==> config.mk <==
export PLATFORM = asap7
export DESIGN_NAME = trng_key_reader
export DESIGN_NICKNAME = d
export VERILOG_FILES = /design/src/rtl/trng_reader_pkg.sv /design/src/rtl/key_fifo.sv /design/src/rtl/trng_key_reader.sv
export SDC_FILE = /design/constraint.sdc
export NUM_CORES = 1
export LEC_CHECK = 0
export ABC_AREA = 1
export BUFFER_PORTS_ARGS = -buffer_cell BUFx2_ASAP7_75t_R
export CAP_MARGIN = 20
export CORE_MARGIN = 1
export CORE_UTILIZATION = 50
export CORNER = BC
export CTS_BUF_LIST = BUFx8_ASAP7_75t_R
export DETAILED_ROUTE_END_ITERATION = 7
export PLACE_DENSITY = 0.72
export SKIP_LAST_GASP = 1
export SYNTH_ARGS = -nofsm -noshare
export SYNTH_HDL_FRONTEND = slang
export SYNTH_SLANG_ARGS = --single-unit
==> constraint.sdc <==
# times in ps, capacitances in fF
create_clock -name clk -period 240 [get_ports clk]
set_input_delay 72 -clock clk [delete_from_list [all_inputs] [get_ports clk]]
set_output_delay 72 -clock clk [all_outputs]
set_load 1 [all_outputs]
==> src/rtl/trng_reader_pkg.sv <==
// Shared types and sizing helpers for the TRNG key reader.
//   reader_state_e : reader FSM states
//   key_t          : key word at the default key width
//   cnt_width()    : occupancy counter width for a given FIFO depth
package trng_reader_pkg;

  localparam int N_BITS_KEY_DEF = 32;
  localparam int DEPTH_DEF      = 4;
  localparam int CNT_W_DEF      = $clog2(DEPTH_DEF) + 1;

  typedef logic [N_BITS_KEY_DEF-1:0] key_t;

  typedef enum logic [2:0] {
    IDLE     = 3'd0,
    WAIT_KEY = 3'd1,
    ACK      = 3'd2,
    DRAIN    = 3'd3,
    HOLD     = 3'd4
  } reader_state_e;

  // One extra bit so a full FIFO (count == depth) is representable.
  function automatic int cnt_width(input int depth);
    return $clog2(depth) + 1;
  endfunction

endpackage

==> src/rtl/key_fifo.sv <==
// Show-ahead synchronous FIFO for key words.
//   clk, rst  : clock, synchronous active-high reset
//   clear     : empties the FIFO; wins over push/pop in the same cycle
//   push, din : write din at the tail (must not be asserted when full)
//   pop       : drop the head word; ignored while empty
//   dout      : head word, zero while empty
//   count     : occupancy 0..DEPTH
//   full      : count == DEPTH
//   empty     : count == 0
module key_fifo
  import trng_reader_pkg::*;
#(
  parameter int DEPTH = 4,
  parameter int WIDTH = 32
) (
  input  logic                        clk,
  input  logic                        rst,
  input  logic                        clear,
  input  logic                        push,
  input  logic                        pop,
  input  logic [WIDTH-1:0]            din,
  output logic [WIDTH-1:0]            dout,
  output logic [cnt_width(DEPTH)-1:0] count,
  output logic                        full,
  output logic                        empty
);

  localparam int PTR_W = $clog2(DEPTH);
  localparam int CNT_W = cnt_width(DEPTH);

  logic [WIDTH-1:0] mem_reg [DEPTH];
  logic [PTR_W-1:0] wr_ptr_reg;
  logic [PTR_W-1:0] rd_ptr_reg;
  logic [CNT_W-1:0] count_reg;
  logic             push_eff;
  logic             pop_eff;

  assign full     = (count_reg == CNT_W'(DEPTH));
  assign empty    = (count_reg == '0);
  assign push_eff = push && !full;
  assign pop_eff  = pop && !empty;
  assign count    = count_reg;
  // Stale storage is hidden so the head reads as zero when nothing is held.
  assign dout     = empty ? '0 : mem_reg[rd_ptr_reg];

  // Storage carries no reset; only the pointers and count define contents.
  always_ff @(posedge clk) begin
    if (push_eff) begin
      mem_reg[wr_ptr_reg] <= din;
    end
  end

  // Pointers are exactly log2(DEPTH) wide, so natural overflow is the wrap.
  always_ff @(posedge clk) begin
    if (rst || clear) begin
      wr_ptr_reg <= '0;
      rd_ptr_reg <= '0;
      count_reg  <= '0;
    end else begin
      if (push_eff) wr_ptr_reg <= wr_ptr_reg + 1'b1;
      if (pop_eff)  rd_ptr_reg <= rd_ptr_reg + 1'b1;
      case ({push_eff, pop_eff})
        2'b10:   count_reg <= count_reg + 1'b1;
        2'b01:   count_reg <= count_reg - 1'b1;
        default: count_reg <= count_reg;
      endcase
    end
  end

  always_ff @(posedge clk) begin
    if (!rst && !clear && push) begin
      assert (!full) else $error("key_fifo: push while full");
    end
  end

endmodule

==> src/rtl/trng_key_reader.sv <==
// Consumer side of the TRNG key handshake.
//   clk, rst           : clock, synchronous active-high reset
//   enable_i           : block enable
//   clear_i            : pulse; clears fault, duplicate flag, FIFO, last key
//   trng_key_ready_i   : TRNG key valid level
//   trng_key_i         : TRNG key word
//   trng_intr_i        : TRNG total-failure interrupt
//   trng_ack_o         : one-cycle ack_read pulse to the TRNG
//   trng_enable_o      : TRNG enable, dropped while idle or the FIFO is full
//   rd_req_i           : pop request from the bus side
//   rd_data_o          : FIFO head word
//   rd_valid_o         : FIFO not empty
//   fifo_count_o       : FIFO occupancy
//   dup_err_o          : sticky repeated-key flag
//   fault_o            : sticky TRNG failure flag
//   irq_o              : fault | duplicate | rd_valid rising edge
module trng_key_reader
  import trng_reader_pkg::*;
#(
  parameter int N_BITS_KEY = 32,
  parameter int DEPTH      = 4,
  parameter int LOW_WATER  = 1
) (
  input  logic                        clk,
  input  logic                        rst,
  input  logic                        enable_i,
  input  logic                        clear_i,
  input  logic                        trng_key_ready_i,
  input  logic [N_BITS_KEY-1:0]       trng_key_i,
  input  logic                        trng_intr_i,
  output logic                        trng_ack_o,
  output logic                        trng_enable_o,
  input  logic                        rd_req_i,
  output logic [N_BITS_KEY-1:0]       rd_data_o,
  output logic                        rd_valid_o,
  output logic [cnt_width(DEPTH)-1:0] fifo_count_o,
  output logic                        dup_err_o,
  output logic                        fault_o,
  output logic                        irq_o
);

  localparam int CNT_W = cnt_width(DEPTH);
  localparam logic [CNT_W-1:0] LOW_WATER_C = CNT_W'(LOW_WATER);

  reader_state_e           state_reg;
  logic                    ack_reg;
  logic                    en_reg;
  logic                    fault_reg;
  logic                    dup_reg;
  logic [N_BITS_KEY-1:0]   last_key_reg;
  logic                    last_valid_reg;
  logic [N_BITS_KEY-1:0]   cap_reg;
  logic                    ready_q_reg;
  logic [N_BITS_KEY-1:0]   key_q_reg;
  logic                    valid_q_reg;

  logic                    fifo_full;
  logic                    fifo_empty;
  logic [CNT_W-1:0]        fifo_count;
  logic                    is_dup;
  logic                    push;

  assign is_dup = last_valid_reg && (cap_reg == last_key_reg);
  // The captured word is committed at the end of the ACK cycle; a clear in
  // that cycle discards it, and reset clears the FIFO before it can land.
  assign push   = (state_reg == ACK) && !is_dup && !clear_i;

  key_fifo #(
    .DEPTH (DEPTH),
    .WIDTH (N_BITS_KEY)
  ) u_fifo (
    .clk   (clk),
    .rst   (rst),
    .clear (clear_i),
    .push  (push),
    .pop   (rd_req_i),
    .din   (cap_reg),
    .dout  (rd_data_o),
    .count (fifo_count),
    .full  (fifo_full),
    .empty (fifo_empty)
  );

  assign fifo_count_o  = fifo_count;
  assign rd_valid_o    = !fifo_empty;
  assign trng_ack_o    = ack_reg;
  assign trng_enable_o = en_reg;
  assign fault_o       = fault_reg;
  assign dup_err_o     = dup_reg;
  assign irq_o         = fault_reg || dup_reg || (rd_valid_o && !valid_q_reg);

  // The key inputs pass through one register stage before the FSM looks at
  // them, which puts ack two cycles after key_ready rises.
  always_ff @(posedge clk) begin
    if (rst) begin
      state_reg      <= IDLE;
      ack_reg        <= 1'b0;
      en_reg         <= 1'b0;
      fault_reg      <= 1'b0;
      dup_reg        <= 1'b0;
      last_key_reg   <= '0;
      last_valid_reg <= 1'b0;
      cap_reg        <= '0;
      ready_q_reg    <= 1'b0;
      key_q_reg      <= '0;
      valid_q_reg    <= 1'b0;
    end else begin
      ready_q_reg <= trng_key_ready_i;
      key_q_reg   <= trng_key_i;
      valid_q_reg <= rd_valid_o;

      if (clear_i) begin
        state_reg      <= IDLE;
        ack_reg        <= 1'b0;
        en_reg         <= 1'b0;
        fault_reg      <= 1'b0;
        dup_reg        <= 1'b0;
        last_valid_reg <= 1'b0;
      end else begin
        // The ACK-cycle word was already acknowledged, so its bookkeeping
        // completes even if the FSM is being forced to IDLE this cycle.
        if (state_reg == ACK) begin
          if (is_dup) dup_reg <= 1'b1;
          last_key_reg   <= cap_reg;
          last_valid_reg <= 1'b1;
        end

        if (trng_intr_i) begin
          fault_reg <= 1'b1;
          state_reg <= IDLE;
          ack_reg   <= 1'b0;
          en_reg    <= 1'b0;
        end else if (!enable_i) begin
          state_reg <= IDLE;
          ack_reg   <= 1'b0;
          en_reg    <= 1'b0;
        end else begin
          case (state_reg)
            IDLE: begin
              ack_reg <= 1'b0;
              if (!fault_reg) begin
                state_reg <= WAIT_KEY;
                en_reg    <= 1'b1;
              end
            end
            WAIT_KEY: begin
              if (ready_q_reg) begin
                if (fifo_full) begin
                  state_reg <= HOLD;
                  en_reg    <= 1'b0;
                end else begin
                  cap_reg   <= key_q_reg;
                  state_reg <= ACK;
                  ack_reg   <= 1'b1;
                end
              end
            end
            ACK: begin
              state_reg <= DRAIN;
              ack_reg   <= 1'b0;
            end
            DRAIN: begin
              // Wait for the TRNG to drop key_ready so one key is never
              // captured twice.
              if (!ready_q_reg) state_reg <= WAIT_KEY;
            end
            HOLD: begin
              if (fifo_count <= LOW_WATER_C) begin
                state_reg <= WAIT_KEY;
                en_reg    <= 1'b1;
              end
            end
            default: begin
              state_reg <= IDLE;
              ack_reg   <= 1'b0;
              en_reg    <= 1'b0;
            end
          endcase
        end
      end
    end
  end

endmodule

==> results of run 1 <==
-- logic make-up after synthesis --
family,count (synthesis),synth area share [%]
compound gates,428,27.83
simple gates,361,20.31
flops,243,43.80
buf+inv,159,6.975
xor+xnor,11,1.090
-- repair_timing --
action	4_1_cts	5_1_grt
cloned	23	3
setup endpoints to repair	137	164
pin swaps	35	41
resized for setup	150	77
setup buffers	30	18
-- cell type report --
cell class | instances | area share (%)
Sequential cell | 243 | 35.02
Inverter | 88 | 2.255
Clock inverter | 14 | 0.4250
Timing Repair Buffer | 267 | 14.19
Multi-Input combinational cell | 802 | 42.84
Tap cell | 132 | 1.902
Clock buffer | 39 | 3.371
-- stage by stage --
stage               instances  power [W]  worst slack (ps)  util [%]  setup TNS, ps
floorplan                1202   0.001881            -9.957         -         -552.2
global placement         1462   0.001915            -16.87     55.59          -1552
detailed placement       1462   0.001918            -18.46     55.59          -1686
CTS                      1568   0.003196            -45.70     61.62          -2300
global route             1585   0.003260            -61.69     63.36          -4042
finish                   1585   0.003189            -58.15     63.36          -2942
-- per-layer routing --
layer / track usage, % / wire length [um] / part of all wire (%)
M2: 23.70 / 1313 / 39
M3: 20.27 / 1627 / 49
M4: 1.978 / 292 / 8.8
M5: 1.762 / 95 / 2.9
M6: 0 / 0 / 0
M7: 0 / 0 / 0
-- path summary, 6_finish.rpt --
| path | from | end | slack [ps] | cells after the start |
|---|---|---|---|---|
| setup / recovery | flip-flop | rd_data_o[16] | -58 | 5 |
| hold / removal | trng_key_i[23] | key_q_reg[23] | 18 | 2 |
| hold reg to reg | u_fifo.mem_reg[3][24] | u_fifo.mem_reg[3][24] | 35 | 1 |
| setup reg to reg | cap_reg[24] | u_fifo.mem_reg[0][8] | -18 | 14 |
-- synthesized netlist by cell type, types with 4 or more instances --
| cell | n | share of area (%) |
|---|---|---|
| NAND2x1 | 244 | 13 |
| AND4x1 | 4 | 0.25 |
| AND2x2 | 41 | 2.2 |
| XOR2x2 | 9 | 0.89 |
| DFFHQNx1 | 243 | 44 |
| AO21x1 | 150 | 8.1 |
| BUFx3 | 6 | 0.32 |
| NAND3x1 | 7 | 0.69 |
| BUFx2 | 53 | 2.4 |
| AND3x1 | 13 | 0.70 |
| AOI21x1 | 47 | 3.4 |
| NAND2x2 | 4 | 0.36 |
| BUFx6f | 6 | 0.54 |
| OA21x2 | 50 | 3.2 |
| INVx2 | 17 | 0.61 |
| NOR2x1 | 38 | 2.1 |
| NOR2x2 | 4 | 0.36 |
| BUFx12f | 6 | 0.97 |
| INVx4 | 6 | 0.32 |
| OA211x2 | 36 | 2.6 |
| INVx1 | 62 | 1.7 |
| AOI22x1 | 4 | 0.36 |
| OAI21x1 | 138 | 9.9 |
-- report_power, final --
group	total [W]	internal (W)	leakage, nW	switching [W]
registers	0.00166	0.00162	35.1	0.0000412
clock network	0.00132	0.000749	6.44	0.000567
logic	0.000216	0.000125	121	0.0000906
-- critical path, cell delays in order (launching register included) --
cell and delay, ps:
DFFHQNx2 53, BUFx24 26, AO21x1 24, AO21x1 17, AOI21x1 10, BUFx3 14
==> results.txt, run 1 <==
----------------------------------------------------
[STA]
  Final-report max-slew violation count ... 0
  Highest clock rate ... 3354 MHz
  Remaining max-slew budget at the tightest pin ... 72.61%
  Worst slack on hold paths ... 17.65 ps
  Final Cycle Share ... 124.2%
  Post-route clock skew ... 6.256 ps
  Final worst setup slack ... -58.15 ps
  Least-Margin Pin Slew ... 87.66 ps
  Setup repair after global routing missed its margin ... yes
  Hold Vio Cnt, Final ... 0
  Setup violations, final ... 156
  Crit path time final ... 298.2 ps

[Synthesis]
  Count of yosys warnings during synthesis ... 1
  Sequential-to-total area share from yosys stat ... 43.80%
  Synthesized instance count ... 1202
  Post-synthesis area per instance ... 0.1346 um2
  Ys flop type ... DFFHQNx1
  Number of distinct library cells after synthesis ... 30
  Synthesized Nets ... 1241
  Number of synthesized register bits ... 243
  Post-synth ARST share ... 0%
  Netlist area before placement ... 161.8 um2

[Final layout]
  Highest-count cells in the layout ignoring fill and taps ... DFFHQNx1 (241), AO21x1 (150), OAI21x1 (138)
  Area growth syn-to-layout ... 25.11%
  Antenna cells ... 0
  Commonest non-fill, non-tap cell in the layout ... DFFHQNx1
  Register area ... 70.89 um2
  Filler Cell Count ... 1555
  Largest register FFs ... 128
  Design Area, Final ... 202.4 um2
  Net count reported at finish ... 1470
  Area taken by multi-input logic gates ... 86.71 um2
  Fraction of final layout cells with drive strength greater than 1 ... 41.91%

[Clock tree]
  Sinks on the clock net ... 243
  Number of H-tree branching levels ... 1
  Buffer depth of the longest clock path ... 3
  Latest clock arrival within the worst-skew pair ... 65 ps
  Number of hold buffers added after CTS ... 0
  Inserted Clock Buffers ... 29
  Clock-pin slew on the worst setup and hold paths ... 12 ps
  CTS tree ... done
  Root Buffer Master ... BUFx8

[Worst setup path]
  Critical Path End Type ... primary output
  Critical path required time ... 168 ps
  Start-to-end type of the worst setup path ... flip-flop to primary output
  Data arrival time of the critical path ... 226 ps
  Highest net fanout along the worst path ... 32
  Worst Setup Start Kind ... flip-flop

[Global routing]
  Maximum number of pins on one net before global-route repair ... 43
  GRT Util Overall ... 9.858%
  First-pass GRT wire length ... 5200 um
  Vias in the first global route ... 10190
  Total gr overflow ... 0

[Die]
  Die X ... 19.99 um
  Ports placed on the boundary ... 80
  Die Y-Extent ... 19.99 um
  Die footprint ... 399.5 um2
  Core area ... 319.5 um2
  Starting density of the core ... 50.64%
  Total number of placement rows ... 66

[Power and ir drop]
  Largest vdd supply drop ... 4.396 mV
  Static power due to leakage ... 162.9 nW
  Power density cells ... 15750 mW/mm2

[Drt]
  Wirelength, routed ... 3328 um
  DRC errors left ... 0
  Average via count per standard cell ... 7.007
  Average wire per standard cell ... 2.100 um
  1st-pass router iterations ... 4
  Initial detailed-routing violation count ... 272
  Vias ... 11110
  Remaining antenna violation count ... 0

[Place]
  IO Port Bufs ... 79
  Post-detailed-placement half-perimeter wirelength ... 2240 um
  Cell area after placement ... 177.6 um2
  Placer's final routability congestion estimate ... 0.5638

[Worst hold path]
  Path class of the lowest-slack min-delay path ... primary input to flip-flop

[Outcome]
  Violated checks ... setup timing
  Status ... complete, but fails checks

[Job]
  Maxcap violations ... 0

----------------------------------------------------
Power figures use the tool's default switching activity.
==> run 2, diff against run 1 <==
- BUFFER_PORTS_ARGS: -buffer_cell BUFx2_ASAP7_75t_R -> -buffer_cell BUFx4_ASAP7_75t_R
- CORE_MARGIN: 1 -> 3
==> run 2 against run 1 <==
Effect of this change:
- the run still ends with setup timing unresolved
- clock skew decreased by 0.48 ps
- critical path depth increased by 2
- non-clock buffer count increased by 20
- register-to-register slack about the same
- combinational power increased by 7%
- die area increased by 44%
- flip-flop and latch count unchanged
- via count increased by 1.9%
- first-iteration DRC count decreased by 22%
- final area increased by 1.3%
- total power decreased by 3.4%
- utilization increased by 1.8 points
- largest power group unchanged
==> results.txt, run 2 (same netlist as run 1, synthesis figures left out) <==
----------------------------------------------------
[Clock tree]
  Number of H-tree branching levels ... 1
  Clock-pin slew on the worst setup and hold paths ... 14 ps
  Inserted Clock Buffers ... 28
  CTS tree ... done
  Sinks on the clock net ... 243
  Root Buffer Master ... BUFx8
  Latest clock arrival within the worst-skew pair ... 65 ps
  Buffer depth of the longest clock path ... 3
  Number of hold buffers added after CTS ... 0

[STA]
  Final-report max-slew violation count ... 0
  Least-Margin Pin Slew ... 80.19 ps
  Final worst setup slack ... -51.37 ps
  Final Cycle Share ... 121.4%
  Setup violations, final ... 156
  Post-route clock skew ... 5.771 ps
  Remaining max-slew budget at the tightest pin ... 74.94%
  Crit path time final ... 291.4 ps
  Hold Vio Cnt, Final ... 0
  Highest clock rate ... 3432 MHz
  Setup repair after global routing missed its margin ... yes
  Worst slack on hold paths ... 23.56 ps

[Worst setup path]
  Start-to-end type of the worst setup path ... flip-flop to primary output
  Critical path's most frequent cell ... AO21x1
  Worst Setup Start Kind ... flip-flop
  Critical Path End Type ... primary output
  Cell-by-cell trace of the critical path ... BUFx3, INVx5, BUFx6f, AO21x1, AO21x1, AOI21x1, BUFx4f
  Critical path required time ... 168 ps
  Highest net fanout along the worst path ... 8
  Data arrival time of the critical path ... 219 ps
  Crit-path slowest cell ... DFFHQNx1
  Delay of the slowest critical-path stage ... 45 ps
  Reg2reg start ... last_key_reg[28]

[Worst hold path]
  Hold Path Origin ... trng_key_i[17]
  Path class of the lowest-slack min-delay path ... primary input to flip-flop

[Drt]
  Vias ... 11320
  Initial detailed-routing violation count ... 211
  Average via count per standard cell ... 7.091
  DRC errors left ... 0
  Remaining antenna violation count ... 0
  Wirelength, routed ... 3566 um
  Average wire per standard cell ... 2.234 um
  1st-pass router iterations ... 4

[Global routing]
  Total gr overflow ... 0
  GRT Util Overall ... 7.283%
  Maximum number of pins on one net before global-route repair ... 46
  First-pass GRT wire length ... 5557 um
  Vias in the first global route ... 10440

[Power and ir drop]
  Static power due to leakage ... 167.1 nW
  Power density cells ... 15020 mW/mm2
  Largest vdd supply drop ... 4.920 mV

[Die]
  Die footprint ... 575.4 um2
  Total number of placement rows ... 65
  Die X ... 23.99 um
  Core area ... 314.6 um2
  Ports placed on the boundary ... 80
  Die Y-Extent ... 23.99 um
  Starting density of the core ... 51.42%

[Place]
  IO Port Bufs ... 79
  Cell area after placement ... 181.6 um2
  Placer's final routability congestion estimate ... 0.5709
  Post-detailed-placement half-perimeter wirelength ... 2483 um
  Placement Setup Slack ... -22.45 ps
  Total instance count after detailed placement ... 1482

[Final layout]
  Antenna cells ... 0
  Core occupancy in the finished layout ... 65.17%
  Final std cells w/o fill ... 1596
  Highest-count cells in the layout ignoring fill and taps ... DFFHQNx1 (242), AO21x1 (150), OAI21x1 (138)
  Largest register FFs ... 128
  Design Area, Final ... 205.0 um2
  Commonest non-fill, non-tap cell in the layout ... DFFHQNx1
  Area growth syn-to-layout ... 26.73%
  Fraction of final layout cells with drive strength greater than 1 ... 42.02%
  Net count reported at finish ... 1489

[Outcome]
  Status ... complete, but fails checks
  Violated checks ... setup timing

[Job]
  Maxcap violations ... 0

----------------------------------------------------
[run 2: cell types whose count changed in the layout (fill, tap and decap cells not counted), sizes merged]
cell  delta
BUF     +15
INV      -2
[run 2: critical path: cells and delay by family, from the launching register on]
family | cells | cell delay, ps
flip-flops | 1 | 45
buffers and inverters | 4 | 59
AO/OA/AOI/OAI | 3 | 45
[run 2: worst paths after layout]
check,to,slack (ps),cells after the start
setup / recovery,rd_data_o[15],-51,7
hold / removal,key_q_reg[17],24,2
setup reg to reg,u_fifo.mem_reg[0][14],-19,15
hold reg to reg,u_fifo.mem_reg[3][27],35,1
[run 2: layout make-up]
| cell class | instances | area [um2] |
|---|---|---|
| Clock inverter | 12 | 0.5978 |
| Timing Repair Buffer | 287 | 32.56 |
| Clock buffer | 34 | 5.949 |
| Sequential cell | 243 | 70.87 |
| Inverter | 88 | 4.622 |
| Fill cell | 1480 | 109.6 |
| Tap cell | 130 | 3.791 |
| Multi-Input combinational cell | 802 | 86.65 |
[run 2: layer usage]
metal | vias to the layer above | GRT usage, % | routed length [um]
M7 | - | 0 | 0
M6 | 0 | 0 | 0
M5 | 2 | 1.265 | 84
M4 | 75 | 2.233 | 395
M3 | 599 | 14.43 | 1707
M2 | 6174 | 17.27 | 1379
M1 | 4467 | - | -
[run 2: per-stage QoR]
step | TNS (ps) | total power [W]
after floorplan | -552.2 | 0.001881
after global placement | -1918 | 0.001930
after detailed placement | -2133 | 0.001932
after CTS | -2562 | 0.003082
after global routing | -4304 | 0.003146
final | -3008 | 0.003080
[run 2: what timing repair did]
item	4_1_cts	5_1_grt
setup buffers	29	14
resized for setup	195	53
cloned	28	2
pin swaps	40	45
setup endpoints to repair	159	164
[run 2: power breakdown]
part / internal, W / switching [W]
Clock: 0.000649 / 0.000541
Combinational: 0.000137 / 0.0000956
Sequential: 0.00162 / 0.0000417
==> run 3, diff against run 2 <==
--- a/config.mk
+++ b/config.mk
@@ -15,3 +15,3 @@
 export DETAILED_ROUTE_END_ITERATION = 7
-export PLACE_DENSITY = 0.72
+export PLACE_DENSITY = 0.68
 export SKIP_LAST_GASP = 1
--- a/constraint.sdc
+++ b/constraint.sdc
@@ -4,2 +4,2 @@
 set_output_delay 72 -clock clk [all_outputs]
-set_load 1 [all_outputs]
+set_load 5 [all_outputs]
==> run 3 against run 2 <==
Effect of this change:
- the flow still finishes with violations (setup timing)
- sequential share of layout area fell by 0.27 points
- critical endpoint is now rd_data_o[8]
- largest cell class unchanged
- critical path depth fell by 2
- register-to-register slack lost 5 ps
- total power is 0.16% higher
- setup slack got worse by 3.4 ps
==> results.txt, run 3 (same netlist as run 1, synthesis figures left out) <==
----------------------------------------------------
[Outcome]
  Status ... complete, but fails checks
  Violated checks ... setup timing

[STA]
  Setup violations, final ... 162
  Final worst setup slack ... -54.75 ps
  Hold Vio Cnt, Final ... 0
  Final Cycle Share ... 122.8%
  Final-report max-slew violation count ... 0
  Post-route clock skew ... 4.815 ps
  Crit path time final ... 294.8 ps
  Remaining max-slew budget at the tightest pin ... 74.78%
  Setup repair after global routing missed its margin ... yes
  Highest clock rate ... 3393 MHz
  Least-Margin Pin Slew ... 80.71 ps

[Clock tree]
  Sinks on the clock net ... 243
  Number of hold buffers added after CTS ... 0
  Latest clock arrival within the worst-skew pair ... 64 ps
  Buffer depth of the longest clock path ... 3
  Number of H-tree branching levels ... 1
  Clock-pin slew on the worst setup and hold paths ... 12 ps
  CTS tree ... done
  Inserted Clock Buffers ... 28
  Root Buffer Master ... BUFx8

[Power and ir drop]
  Internal portion of total power ... 0.002403 W
  Clk network pwr share ... 38.9%
  Largest vdd supply drop ... 5.909 mV
  Net switching power of the design ... 0.0006813 W
  Share of total power in combinational logic ... 7.4%
  Switching share of power ... 22.08%
  Fraction of power consumed by sequential logic ... 53.7%
  Overall power ... 0.003085 W
  Static power due to leakage ... 170.8 nW
  Power density cells ... 14930 mW/mm2

[Final layout]
  Area growth syn-to-layout ... 27.74%
  Net count reported at finish ... 1486
  Highest-count cells in the layout ignoring fill and taps ... DFFHQNx1 (242), AO21x1 (150), NAND2x1 (142)
  Commonest non-fill, non-tap cell in the layout ... DFFHQNx1
  Largest register FFs ... 128
  Final std cells w/o fill ... 1594
  Fraction of final layout cells with drive strength greater than 1 ... 41.39%
  Antenna cells ... 0

[Worst setup path]
  Crit-path slowest cell ... DFFHQNx1
  Cell-by-cell trace of the critical path ... BUFx10, AO21x1, AO21x1, AOI21x1, BUFx4f
  Critical path's most frequent cell ... AO21x1
  Highest net fanout along the worst path ... 32
  Data arrival time of the critical path ... 223 ps
  Critical path required time ... 168 ps
  Worst Setup Start Kind ... flip-flop
  Reg2reg start ... cap_reg[24]
  Delay of the slowest critical-path stage ... 43 ps
  Start-to-end type of the worst setup path ... flip-flop to primary output
  Critical Path End Type ... primary output

[Drt]
  Amount of wire on M4 after detailed routing ... 345 um
  1st-pass router iterations ... 4
  Max layer used ... M5
  Average wire per standard cell ... 2.281 um
  Remaining antenna violation count ... 0
  Wire length on M3 ... 1748 um
  Vias ... 11300
  Initial detailed-routing violation count ... 177
  Average via count per standard cell ... 7.088
  Routed M2 length ... 1451 um
  Wirelength, routed ... 3636 um
  DRC errors left ... 0

[Global routing]
  Vias in the first global route ... 10270
  First-pass GRT wire length ... 5502 um
  GRT Util Overall ... 7.275%
  Maximum number of pins on one net before global-route repair ... 62
  Total gr overflow ... 0

[Job]
  Maxcap violations ... 0

[Die]
  Die Y-Extent ... 23.99 um
  Core area ... 314.6 um2
  Die footprint ... 575.4 um2
  Ports placed on the boundary ... 80
  Die X ... 23.99 um
  Total number of placement rows ... 65
  Starting density of the core ... 51.42%

[Place]
  IO Port Bufs ... 79
  Total instance count after detailed placement ... 1471
  Placer's final routability congestion estimate ... 0.5675
  Post-detailed-placement half-perimeter wirelength ... 2512 um

[Worst hold path]
  Hold Path Origin ... trng_key_i[29]
  Path class of the lowest-slack min-delay path ... primary input to flip-flop

----------------------------------------------------
[run 3: final timing paths]
kind / endpoint / slack [ps] / depth (start not counted)
worst max-delay path: rd_data_o[8] / -55 / 5
worst min-delay path: key_q_reg[29] / 25 / 2
worst max register to register: u_fifo.mem_reg[0][9] / -24 / 16
worst min register to register: u_fifo.mem_reg[3][2] / 35 / 1
[run 3: stage by stage]
step           cell area (um2)  setup slack [ps]  util, %  hold WS, ps  TNS, ps
2_1_floorplan            162.8            -9.957        -        33.31   -552.2
3_3_place_gp             180.8            -25.39    57.47        34.11    -2440
3_5_place_dp             180.8            -26.88    57.47        34.36    -2587
4_1_cts                  201.0            -55.29    63.87        21.91    -2872
5_1_grt                  206.7            -58.23    65.69        20.88    -4649
6_report                 206.7            -54.75    65.69        24.90    -3307
[run 3: layer usage]
metal | GRT usage (%) | up-vias
M7 | 0 | -
M6 | 0 | 0
M5 | 1.293 | 0
M4 | 2.015 | 76
M3 | 14.60 | 523
M2 | 17.19 | 6239
M1 | - | 4461
[run 3: final cells by class]
type,count,area (um2)
Tap cell,130,3.791
Timing Repair Buffer,285,34.70
Sequential cell,243,70.87
Multi-Input combinational cell,801,86.09
Inverter,88,4.593
Clock buffer,34,5.949
Fill cell,1530,108.0
Clock inverter,13,0.6707
[run 3: power groups by stage]
stage          registers, W  clock network, W  logic [W]
2_1_floorplan       0.00170                 0   0.000181
3_3_place_gp        0.00171                 0   0.000220
3_5_place_dp        0.00171                 0   0.000222
4_1_cts             0.00166           0.00121   0.000226
5_1_grt             0.00166           0.00126   0.000239
6_report            0.00166           0.00120   0.000229
[run 3: worst max-delay path, delay by kind of cell (launching register included)]
| kind | cells | cell delay, ps |
|---|---|---|
| AO/OA/AOI/OAI | 3 | 55 |
| flip-flops | 1 | 43 |
| buffers and inverters | 2 | 39 |
[run 3: repair_timing]
action / 4_1_cts / 5_1_grt
hold endpoints to repair: 0 / 0
resized for setup: 164 / 93
setup endpoints to repair: 147 / 166
cloned: 23 / 7
pin swaps: 20 / 48
setup buffers: 34 / 17
